==> config.mk <==
export PLATFORM = ihp-sg13g2
export DESIGN_NAME = von_neumann_extractor
export DESIGN_NICKNAME = d
export VERILOG_FILES = /design/src/rtl/von_neumann_extractor_pkg.sv /design/src/rtl/repetition_count_test.sv /design/src/rtl/von_neumann_extractor.sv
export SDC_FILE = /design/constraint.sdc
export NUM_CORES = 1
export LEC_CHECK = 0
export ABC_CLOCK_PERIOD_IN_PS = 1400
export BUFFER_PORTS_ARGS = -buffer_cell sg13g2_buf_4
export CORE_AREA = 25 25 88 91
export CTS_CLUSTER_DIAMETER = 30
export DETAILED_ROUTE_END_ITERATION = 10
export DIE_AREA = 0 0 113 116
export PLACE_DENSITY_LB_ADDON = 0.05
export SYNTH_ARGS = -nofsm -noshare
export SYNTH_HDL_FRONTEND = slang
export SYNTH_SLANG_ARGS = --single-unit
==> constraint.sdc <==
create_clock -name clk -period 1.4 [get_ports clk]
set_input_delay 0.28 -clock clk [delete_from_list [all_inputs] [get_ports clk]]
set_output_delay 0.28 -clock clk [all_outputs]
set_load 0.01 [all_outputs]
==> src/rtl/von_neumann_extractor_pkg.sv <==
// Shared definitions for the von Neumann extractor and its health test.
// Holds the pairing FSM encodings and the default sizing constants so the
// extractor, its sub-module and neighbouring benches agree on them.
package von_neumann_extractor_pkg;

    // Pairing FSM: waiting for the first member of a pair, or holding it.
    typedef enum logic {
        VNE_IDLE = 1'b0,
        VNE_HALF = 1'b1
    } vne_state_e;

    // Width of the discard and repetition counters.
    localparam int unsigned VNE_CNT_W_DEFAULT = 8;

    // Consecutive identical raw samples that declare the source stuck.
    localparam int unsigned VNE_RCT_CUTOFF_DEFAULT = 32;

    // Saturating increment on a counter of up to 32 bits; max is the ceiling.
    function automatic logic [31:0] vne_sat_inc(input logic [31:0] value,
                                                input logic [31:0] max);
        if (value >= max) begin
            return max;
        end
        return value + 32'd1;
    endfunction

endpackage

==> src/rtl/repetition_count_test.sv <==
// Repetition-count health test for a raw entropy stream.
// Counts consecutive identical accepted samples and raises a sticky alarm when
// the run length reaches RCT_CUTOFF. Only instantiated when VNE_HEALTH_EN is
// defined in the extractor build.
module repetition_count_test
    import von_neumann_extractor_pkg::*;
#(
    parameter int unsigned CNT_W      = VNE_CNT_W_DEFAULT,
    parameter int unsigned RCT_CUTOFF = VNE_RCT_CUTOFF_DEFAULT
) (
    input  logic clk,
    input  logic reset,
    input  logic sample,
    input  logic sample_valid,
    output logic alarm
);

    localparam logic [CNT_W-1:0] CUTOFF  = CNT_W'(RCT_CUTOFF);
    localparam logic [CNT_W-1:0] CNT_MAX = {CNT_W{1'b1}};

    logic [CNT_W-1:0] rep_cnt;
    logic [CNT_W-1:0] rep_cnt_next;
    logic             prev_sample;

    // Run length after this cycle's sample; a zero count means no sample seen yet.
    always_comb begin
        rep_cnt_next = rep_cnt;
        if (sample_valid) begin
            if ((rep_cnt != '0) && (sample == prev_sample)) begin
                rep_cnt_next = CNT_W'(vne_sat_inc(32'(rep_cnt), 32'(CNT_MAX)));
            end else begin
                rep_cnt_next = {{(CNT_W-1){1'b0}}, 1'b1};
            end
        end
    end

    // Track the run and latch the alarm on the same edge the cutoff is reached.
    always_ff @(posedge clk or posedge reset) begin
        if (reset) begin
            rep_cnt     <= '0;
            prev_sample <= 1'b0;
            alarm       <= 1'b0;
        end else begin
            rep_cnt <= rep_cnt_next;
            if (sample_valid) begin
                prev_sample <= sample;
                if (rep_cnt_next >= CUTOFF) begin
                    alarm <= 1'b1;
                end
            end
        end
    end

endmodule

==> src/rtl/von_neumann_extractor.sv <==
// Von Neumann debiasing stage feeding vector_buffer.
// Pairs accepted raw samples: 01 emits 0, 10 emits 1, 00/11 are discarded and
// counted. Output is a registered bit plus a one-cycle bit_valid pulse.
// Optional feature macro: VNE_HEALTH_EN adds a repetition-count health test
// whose sticky stuck_alarm suppresses bit_valid; without it stuck_alarm is 0.
// The spec's "bit" output is exposed as ext_bit since bit is a reserved word.
module von_neumann_extractor
    import von_neumann_extractor_pkg::*;
#(
    parameter int unsigned CNT_W      = VNE_CNT_W_DEFAULT,
    parameter int unsigned RCT_CUTOFF = VNE_RCT_CUTOFF_DEFAULT
) (
    input  logic             clk,
    input  logic             reset,
    input  logic             enable,
    input  logic             raw_bit,
    input  logic             raw_valid,
    output logic             ext_bit,
    output logic             bit_valid,
    output logic [CNT_W-1:0] discard_cnt,
    output logic             stuck_alarm
);

    localparam logic [CNT_W-1:0] CNT_MAX = {CNT_W{1'b1}};

    vne_state_e state;
    logic       first_bit;
    logic       pulse;
    logic       accept;

    assign accept = raw_valid & enable;

    // Pairing FSM with registered bit, pulse and discard counter.
    always_ff @(posedge clk or posedge reset) begin
        if (reset) begin
            state       <= VNE_IDLE;
            first_bit   <= 1'b0;
            ext_bit     <= 1'b0;
            pulse       <= 1'b0;
            discard_cnt <= '0;
        end else begin
            pulse <= 1'b0;
            if (!enable) begin
                // Drop any held half-pair without counting it.
                state <= VNE_IDLE;
            end else if (accept) begin
                case (state)
                    VNE_IDLE: begin
                        first_bit <= raw_bit;
                        state     <= VNE_HALF;
                    end
                    VNE_HALF: begin
                        state <= VNE_IDLE;
                        if (raw_bit != first_bit) begin
                            ext_bit <= first_bit;
                            pulse   <= 1'b1;
                        end else begin
                            discard_cnt <= CNT_W'(vne_sat_inc(32'(discard_cnt),
                                                              32'(CNT_MAX)));
                        end
                    end
                    default: begin
                        state <= VNE_IDLE;
                    end
                endcase
            end
        end
    end

`ifdef VNE_HEALTH_EN
    repetition_count_test #(
        .CNT_W      (CNT_W),
        .RCT_CUTOFF (RCT_CUTOFF)
    ) u_rct (
        .clk          (clk),
        .reset        (reset),
        .sample       (raw_bit),
        .sample_valid (accept),
        .alarm        (stuck_alarm)
    );

    // A stuck source must not leak bits downstream; the FSM keeps running.
    assign bit_valid = pulse & ~stuck_alarm;
`else
    assign stuck_alarm = 1'b0;
    assign bit_valid   = pulse;
`endif

endmodule

==> flow_summary_export.csv, run 1 <==
group,metric,value,unit
cells_and_area,fill_cells,268,
worst_setup_path,start_kind,"flop",
outcome,outcome,"completed",
clock_network,postCtsResizedCells,0,
floorplan,dieHeight,116,um
worst_setup_path,timing.reg2reg.setup_slack,0.41,ns
floorplan,core,4010,um2
synth,ys_seq_elements,12,
worst_setup_path,worst_ep_required_time,1.46,ns
clock_network,clock_sink_count,12,
global_route,grt_pass1_vias,506,
sta,drv_fanout,0,
pwr,cellPowerDensity,640,nW/um2
sta,fin_crit,0.995,ns
cells_and_area,design_area,1350,um2
floorplan,die-area,13100,um2
synth,synth.top_cell.area_share,0.530,
detailed_routing,drc,0,
detailed_routing,wl_per_cell,24.7,um
floorplan,taps,0,
sta,tightest_slew,0.239,ns
floorplan,fp.dieW,113,um
global_route,grt_use_total,0.0229,
floorplan,io_pins,16,
sta,max_freq,1010,MHz
clock_network,root_buffer,"buf_2",
cells_and_area,fin_nets,88,
synth,ys_warn_count,1,
worst_setup_path,reg2reg_from,"state$_DFFE_PP0P_",
sta,hold_viol,0,
sta,rsz0062_at_grt,"false",
worst_setup_path,r2r_end,"discard_cnt[5]$_DFFE_PP0P_",
clock_network,postCtsHoldBufs,0,
cells_and_area,diodes,0,
sta,tns,0,ns
clock_network,clock_latency,0.16,ns
placed_design,dp_hpwl,1.61,mm
synth,ys_seq_area_frac,0.530,
floorplan,placementRows,17,
worst_setup_path,worstSetupPathType,"reg -> reg",
hold_path,hold_class,"in -> reg",
synth,postSynthCellCount,62,
synth,netlist_area,1110,um2
clock_network,cts-htree-levels,1,
global_route,grt_pass1_wl,3.16,mm
pwr,peakVddDrop,1.42,mV
clock_network,numCtsBuffers,3,
synth,synth.largest_area_cell,"dfrbpq_1",
synth,syn_avg_cell_area,17.9,um2
clock_network,cts_setup_buffers,0,
placed_design,dpl_cell_area,1330,um2
sta,slew_viol_final,0,
global_route,grt_max_degree,9,
synth,netlist_top_cells_area,"dfrbpq_1, mux2_1, o21ai_1, inv_1, nand3_1",
clock_network,clockBufferDepth,2,
clock_network,cts_tree,"done",
cells_and_area,multi_input_area,468,um2
cells_and_area,area_delta_synth_final,22.1,%
synth,synth_most_common_cell,"dfrbpq_1",
synth,synth_flop_cell,"dfrbpq_1",
detailed_routing,ant_nets,0,
sta,min_period_over_period,0.711,
flow_run,max-cap-violations,0,
global_route,antenna_found_initial,0,
floorplan,start_util,0.276,
detailed_routing,drt-pass1-iter-count,2,
cells_and_area,drive_gt1_frac,0.222,
hold_path,holdPathStages,2,
synth,syn_nets,67,
detailed_routing,drt_iter0_markers,26,
synth,yosys.cell_types.count,23,
synth,synth_common_cells,"dfrbpq_1, inv_1, o21ai_1, mux2_1",
worst_setup_path,crit_path_end_kind,"flop",
placed_design,port_buffers,14,
clock_network,cts.clk_slew.worst_paths,0.07,ns
detailed_routing,vias,466,
hold_path,hold_end,"state$_DFFE_PP0P_",
worst_setup_path,r2r_cells,3,
detailed_routing,wl,2.00,mm
hold_path,hold_start,"enable",
placed_design,place_congestion,0.478,
cells_and_area,seq_area,588,um2
pwr,p_leak,171,nW
sta,slew_headroom,0.905,
sta,setup_viol,0,
worst_setup_path,cp_data_arrival_time,1.05,ns
sta,clock-skew-final,0.000321,ns
worst_setup_path,cp_max_fo,5,
global_route,overflow,0,
detailed_routing,via_per_inst,5.75,
==> stage by stage <==
| step | util | hold slack, ns | std cells | setup WS [ns] | power, mW |
|---|---|---|---|---|---|
| after global placement | 0.331 | 0.312 | 78 | 0.252 | 0.770 |
| final | 0.338 | 0.264 | 81 | 0.405 | 0.866 |
| after floorplan | - | 0.302 | 62 | 0.430 | 0.669 |
| after CTS | 0.338 | 0.252 | 81 | 0.392 | 0.881 |
| after detailed placement | 0.331 | 0.307 | 78 | 0.269 | 0.770 |
| after global routing | 0.338 | 0.249 | 81 | 0.322 | 0.919 |
==> state kept, by name (all words and copies together), names as in the netlist <==
register     count
bit_valid        1
first_bit        1
discard_cnt      8
state            1
ext_bit          1
==> layer usage <==
| metal | share of wire | global-route usage | wire, um | vias to the layer above |
|---|---|---|---|---|
| Metal3 | 0.51 | 0.0423 | 1020 | 0 |
| Metal1 | - | - | - | 263 |
| Metal4 | 0 | 0 | 0 | 0 |
| Metal2 | 0.49 | 0.0499 | 983 | 203 |
| Metal5 | 0 | 0 | 0 | - |
==> final cells by class <==
type	count	area share
Tie cell	1	0.00536
Sequential cell	12	0.434
Timing Repair Buffer	17	0.166
Multi-Input combinational cell	41	0.346
Inverter	7	0.0282
Clock buffer	3	0.0201
==> report_power, final <==
part	total [mW]	internal, mW	switching (mW)
registers	0.588	0.541	0.0471
logic	0.166	0.0924	0.0734
clock network	0.112	0.0430	0.0691
total	0.866	0.677	0.190
==> worst max-delay path, stage by stage, from the launching register on <==
cell and delay (ns):
dfrbpq_1 0.23, nand3_1 0.22, nor4_1 0.24, mux2_1 0.20
==> cells in the final DEF, fill, tap and decap left out, types with 2 or more instances in the layout <==
master,netlist,final
a21oi_1,3,3
buf_4,0,14
inv_1,7,7
or3_1,2,2
mux2_1,5,5
dfrbpq_1,12,12
buf_1,1,3
o21ai_1,6,6
nand2_1,4,4
xor2_1,2,2
and3_1,2,2
nor4_1,2,2
nor2_1,2,2
nand3_1,4,4
buf_2,0,3
==> how the worst max path moves through the flow <==
| stage | from | endpoint | slack, ns | cells past startpoint |
|---|---|---|---|---|
| after global placement | raw_valid | discard_cnt[5]$_DFFE_PP0P_ | 0.25 | 4 |
| after global routing | discard_cnt[0]$_DFFE_PP0P_ | discard_cnt[5]$_DFFE_PP0P_ | 0.32 | 3 |
| final | state$_DFFE_PP0P_ | discard_cnt[5]$_DFFE_PP0P_ | 0.41 | 3 |
| after detailed placement | raw_valid | discard_cnt[5]$_DFFE_PP0P_ | 0.27 | 4 |
| after CTS | state$_DFFE_PP0P_ | discard_cnt[5]$_DFFE_PP0P_ | 0.39 | 3 |
| after floorplan | raw_valid | discard_cnt[4]$_DFFE_PP0P_ | 0.43 | 3 |
==> logic make-up (layout without fill, tap and decap cells) <==
group                     Yosys count  in the layout  share of synthesized area
AOI/OAI and AO/OA                  11             11                     0.0949
muxes                               5              5                     0.0818
other                               1              1                    0.00655
DFF                                12             12                      0.530
xor gates and xnor gates            3              3                     0.0393
and+or+nand+nor                    22             22                      0.206
buffers and inverters               8             27                     0.0409
No activity file was read; power rests on OpenSTA's default activity.
==> inputs of run 2 (changes only) <==
- ABC_AREA: not set -> 1
- ABC_CLOCK_PERIOD_IN_PS: 1400 -> 900
- clock period: 1.4 -> 0.9 ns (I/O delays scaled with it)
==> run 2 against run 1 <==
Clock power is 55% higher; total power is 100% higher; first-iteration DRC count is 7.7% lower; die area stayed put; combinational power grew to 3.6 times the previous value; critical path type unchanged; critical endpoint unchanged; largest power group unchanged.
==> flow_summary_export.csv, run 2 <==
group,metric,value,unit
synth,netlist_area,1070,um2
worst_setup_path,worst_ep_required_time,0.95,ns
floorplan,fp.dieW,113,um
worst_setup_path,start_kind,"flop",
worst_setup_path,cp_data_arrival_time,0.94,ns
synth,ys_seq_area_frac,0.547,
sta,slew_viol_final,0,
placed_design,dp_hpwl,1.68,mm
cells_and_area,largest_reg_flops,8,
synth,syn_avg_cell_area,16.5,um2
synth,netlist_top_cells_area,"dfrbpq_1, nor2_1, xnor2_1, a21oi_1, mux2_1",
synth,synth.top_cell.area_share,0.547,
hold_path,hold_class,"in -> reg",
global_route,grt_pass1_vias,532,
cells_and_area,area_delta_synth_final,41.9,%
cells_and_area,fin_nets,109,
detailed_routing,wl,2.07,mm
clock_network,clockBufferDepth,2,
synth,synth_flop_cell,"dfrbpq_1",
global_route,grt-busiest-layer,"Metal2",
floorplan,start_util,0.268,
floorplan,dieHeight,116,um
clock_network,cts_tree,"done",
sta,hold_viol,0,
detailed_routing,metal4_length,6,um
global_route,grt_use_total,0.0232,
synth,synth.largest_area_cell,"dfrbpq_1",
detailed_routing,wl_per_cell,20.2,um
sta,rsz0062_at_grt,"true",
global_route,grt_util_metal4,0,
sta,setup_viol,0,
pwr,power,1.75,mW
floorplan,die-area,13100,um2
global_route,grt_max_degree,8,
clock_network,cts.clk_slew.worst_paths,0.07,ns
global_route,use_metal2,0.0524,
detailed_routing,wl_metal3,975,um
sta,setup_slack,0.0198,ns
sta,fin_crit,0.880,ns
worst_setup_path,cp_max_fo,3,
clock_network,root_buffer,"buf_2",
detailed_routing,vias,514,
detailed_routing,via_per_inst,5.04,
worst_setup_path,crit_path_end_kind,"flop",
synth,synth_most_common_cell,"dfrbpq_1",
global_route,overflow,0,
cells_and_area,drive_gt1_frac,0.363,
pwr,cellPowerDensity,1150,nW/um2
worst_setup_path,worstSetupPathType,"reg -> reg",
floorplan,placementRows,17,
placed_design,place_congestion,0.478,
pwr,peakVddDrop,9.31,mV
pwr,p_leak,164,nW
sta,tightest_slew,0.177,ns
clock_network,numCtsBuffers,3,
cells_and_area,design_area,1520,um2
cells_and_area,layout_common_cells,"buf_4, buf_1, dfrbpq_1",
placed_design,dpl_cell_area,1380,um2
floorplan,taps,0,
placed_design,pre_cts_ws,-0.0377,ns
floorplan,io_pins,16,
detailed_routing,drc,0,
synth,syn_nets,70,
synth,ys_seq_elements,12,
clock_network,clock_latency,0.17,ns
clock_network,cts-htree-levels,1,
outcome,outcome,"completed",
sta,max_freq,1140,MHz
synth,postSynthCellCount,65,
sta,min_period_over_period,0.978,
sta,clock-skew-final,0.00570,ns
sta,whs,0.207,ns
floorplan,core,4010,um2
clock_network,clock_sink_count,12,
detailed_routing,wl_metal2,1.08,mm
cells_and_area,fill_cells,259,
synth,yosys.cell_types.count,20,
global_route,metal3_usage,0.0414,
clock_network,postCtsHoldBufs,0,
synth,ys_warn_count,1,
sta,tns,0,ns
detailed_routing,drt-pass1-iter-count,4,
global_route,grt_pass1_wl,3.22,mm
sta,slew_headroom,0.929,
cells_and_area,diodes,0,
synth,synth_common_cells,"dfrbpq_1, nor2_1, a21oi_1, inv_1, nand2_1",
detailed_routing,ant_nets,0,
flow_run,max-cap-violations,0,
detailed_routing,drt_iter0_markers,24,
sta,drv_fanout,0,
cells_and_area,max_flop_register,"discard_cnt",
global_route,antenna_found_initial,0,
placed_design,port_buffers,14,
[run 2: cell types whose count changed after synthesis, sizes merged, moves of 2 or more]
cell / before / now
or3: 2 / 0
a21oi: 3 / 6
nor4: 3 / 0
nand2: 4 / 8
nor2: 2 / 9
mux2: 5 / 2
o21ai: 6 / 3
and3: 2 / 0
xnor2: 1 / 4
nand2b: 1 / 3
xor2: 2 / 0
nor2b: 0 / 2
[run 2: what timing repair did]
item	in CTS	in global routing
endpoints found under the setup margin	0	8
setup buffers	0	6
gates resized for setup	0	12
endpoints found under the hold margin	0	0
[run 2: per-layer routing]
metal,part of all wire,vias to the layer above
Metal5,0,-
Metal1,-,295
Metal2,0.52,217
Metal3,0.47,2
Metal4,0.0029,0
[run 2: logic make-up after synthesis]
logic type,count (synthesis),synth area share
DFF,12,0.547
and+or+nand+nor,29,0.238
buffers and inverters,8,0.0439
xor gates and xnor gates,4,0.0541
muxes,2,0.0338
AOI/OAI and AO/OA,9,0.0760
other,1,0.00676
[run 2: critical path, stage by stage, from the launching register on]
cell	delay, ns
dfrbpq_1	0.21
nand2_2	0.06
nor2_2	0.07
nand3_1	0.13
nor2_1	0.09
nand3_1	0.14
nand2_1	0.07
[run 2: through the flow]
step	util	std cells
after global placement	0.345	93
after floorplan	-	65
final	0.380	102
after global routing	0.380	102
after CTS	0.352	96
after detailed placement	0.345	93
[run 2: final timing paths]
path                       slack, ns  cells after the start                    endpoint                        from
max                             0.02                      6  discard_cnt[5]$_DFFE_PP0P_  discard_cnt[2]$_DFFE_PP0P_
min                             0.21                      2       first_bit$_DFFE_PP0P_                     raw_bit
max reg2reg                     0.02                      6  discard_cnt[5]$_DFFE_PP0P_  discard_cnt[2]$_DFFE_PP0P_
min reg2reg                     0.33                      1         ext_bit$_DFFE_PP0P_         ext_bit$_DFFE_PP0P_
max in group asynchronous       0.46                      3         bit_valid$_DFF_PP0_                       reset
min in group asynchronous       0.41                      3  discard_cnt[3]$_DFFE_PP0P_                       reset
[run 2: cell type report]
cell class / count / area [um2] / share of cell area
inverters: 7 / 39.9 / 0.0262
tie cells: 1 / 7.26 / 0.00476
clock buffers: 3 / 27.2 / 0.0179
repair buffers: 35 / 401 / 0.263
multi-input cells: 44 / 454 / 0.298
flip-flops and latches: 12 / 595 / 0.390
[run 2: report_power, final]
group	total [mW]	internal, mW	switching, mW
combinational	0.590	0.312	0.279
clock	0.174	0.0668	0.107
sequential	0.990	0.924	0.0663
==> inputs of run 3 (changes only) <==
- ABC_CLOCK_PERIOD_IN_PS: 900 -> 1100
- PLACE_DENSITY: not set -> 0.56
- PLACE_DENSITY_LB_ADDON: 0.05 -> not set
- clock period: 0.9 -> 1.1 ns (I/O delays scaled with it)
==> run 3 against run 2 <==
Clock skew is 0.00085 ns lower; combinational power is 38% lower; core utilization is 5.2 points lower; wire length is 10% lower; global-route usage is 0.17 points lower; via count is 13% lower; register-to-register slack better by 0.13 ns; critical endpoint is now discard_cnt[0]$_DFFE_PP0P_.
==> flow_summary_export.csv, run 3 (same netlist as run 2, synthesis figures left out) <==
group,metric,value,unit
floorplan,core,4010,um2
detailed_routing,vias,447,
global_route,grt_pass1_wl,3.04,mm
floorplan,die-area,13100,um2
worst_setup_path,worstSetupPathType,"reg -> reg",
detailed_routing,via_per_inst,5.39,
sta,tightest_slew,0.178,ns
global_route,grt_max_degree,9,
global_route,antenna_found_initial,0,
clock_network,cts.clk_slew.worst_paths,0.06,ns
floorplan,io_pins,16,
hold_path,hold_class,"in -> reg",
detailed_routing,wl_per_cell,22.3,um
cells_and_area,area_delta_synth_final,22.3,%
cells_and_area,layout_common_cells,"buf_4, dfrbpq_1, nor2_1",
cells_and_area,final_common_cell,"buf_4",
sta,slew_viol_final,0,
cells_and_area,fill_cells,277,
pwr,seq_power_share,0.625,
flow_run,max-cap-violations,0,
placed_design,port_buffers,14,
detailed_routing,drc,0,
pwr,power,1.34,mW
clock_network,root_buffer,"buf_2",
detailed_routing,drt-pass1-iter-count,4,
clock_network,clock_latency,0.16,ns
sta,setup_viol,0,
worst_setup_path,cp_data_arrival_time,0.99,ns
pwr,pwr-share-comb,0.273,
sta,tns,0,ns
cells_and_area,utilization,0.328,
pwr,p_sw_frac,0.250,
placed_design,post-place-cells,80,
sta,rsz0062_at_grt,"false",
sta,drv_fanout,0,
cells_and_area,final_cells,83,
global_route,grt_pass1_vias,466,
clock_network,clock_sink_count,12,
sta,max_freq,1050,MHz
floorplan,dieHeight,116,um
clock_network,postCtsResizedCells,0,
detailed_routing,wl,1.86,mm
pwr,clock_power_share,0.102,
floorplan,fp.dieW,113,um
placed_design,dp_hpwl,1.57,mm
clock_network,cts_setup_buffers,0,
worst_setup_path,start_kind,"flop",
worst_setup_path,cp_max_fo,4,
global_route,overflow,0,
cells_and_area,max_flop_register,"discard_cnt",
clock_network,cts-htree-levels,1,
placed_design,dpl_cell_area,1290,um2
floorplan,placementRows,17,
placed_design,place_congestion,0.486,
worst_setup_path,worst_ep_required_time,1.15,ns
clock_network,cts_tree,"done",
floorplan,taps,0,
floorplan,start_util,0.268,
detailed_routing,ant_nets,0,
worst_setup_path,crit_path_end_kind,"flop",
pwr,cellPowerDensity,1020,nW/um2
pwr,p_leak,173,nW
sta,clock-skew-final,0.00485,ns
sta,slew_headroom,0.929,
cells_and_area,largest_reg_flops,8,
sta,fin_crit,0.949,ns
detailed_routing,drt_iter0_markers,27,
cells_and_area,diodes,0,
clock_network,clockBufferDepth,2,
cells_and_area,fin_nets,90,
pwr,p_sw,0.334,mW
outcome,outcome,"completed",
cells_and_area,drive_gt1_frac,0.289,
sta,hold_viol,0,
clock_network,postCtsHoldBufs,0,
cells_and_area,design_area,1310,um2
global_route,grt_use_total,0.0215,
pwr,p_int,1.01,mW
pwr,peakVddDrop,4.67,mV
clock_network,numCtsBuffers,3,
sta,min_period_over_period,0.862,
[run 3: area by class of cell]
| type | count | area [um2] | share of cell area |
|---|---|---|---|
| multi-input cells | 44 | 432 | 0.329 |
| flip-flops and latches | 12 | 588 | 0.448 |
| repair buffers | 16 | 220 | 0.167 |
| inverters | 7 | 39.9 | 0.0304 |
| tie cells | 1 | 7.26 | 0.00552 |
| clock buffers | 3 | 27.2 | 0.0207 |
[run 3: path summary, 6_finish.rpt]
kind                       cells past startpoint                          to  slack, ns                       start
max                                            6  discard_cnt[0]$_DFFE_PP0P_       0.15  discard_cnt[1]$_DFFE_PP0P_
min                                            2           state$_DFFE_PP0P_       0.21                   raw_valid
max reg2reg                                    6  discard_cnt[0]$_DFFE_PP0P_       0.15  discard_cnt[1]$_DFFE_PP0P_
min reg2reg                                    1         ext_bit$_DFFE_PP0P_       0.33         ext_bit$_DFFE_PP0P_
max in group asynchronous                      3  discard_cnt[1]$_DFFE_PP0P_       0.56                       reset
min in group asynchronous                      2       first_bit$_DFFE_PP0P_       0.34                       reset
[run 3: critical path, cell delays in order (launching register included)]
cell	delay, ns
dfrbpq_1	0.25
nand2_2	0.09
nor2_1	0.10
nand3_1	0.13
nor2_1	0.08
nand3_1	0.13
nand2_1	0.06
[run 3: power groups by stage]
stage / clock (mW) / sequential (mW) / combinational [mW]
after global placement: 0 / 0.850 / 0.373
after global routing: 0.161 / 0.854 / 0.404
final: 0.137 / 0.837 / 0.365
after floorplan: 0 / 0.850 / 0.168
after detailed placement: 0 / 0.852 / 0.373
after CTS: 0.144 / 0.840 / 0.374
[run 3: through the flow]
stage / worst slack, ns / hold WS, ns
finish: 0.151 / 0.214
global route: 0.00182 / 0.198
CTS: 0.138 / 0.207
detailed placement: 0.106 / 0.317
global placement: 0.140 / 0.312
floorplan: 0.267 / 0.294
[run 3: layer usage]
| metal | track usage | wire length (um) |
|---|---|---|
| Metal2 | 0.0492 | 921 |
| Metal3 | 0.0378 | 903 |
| Metal4 | 0 | 31 |
| Metal5 | 0 | 0 |
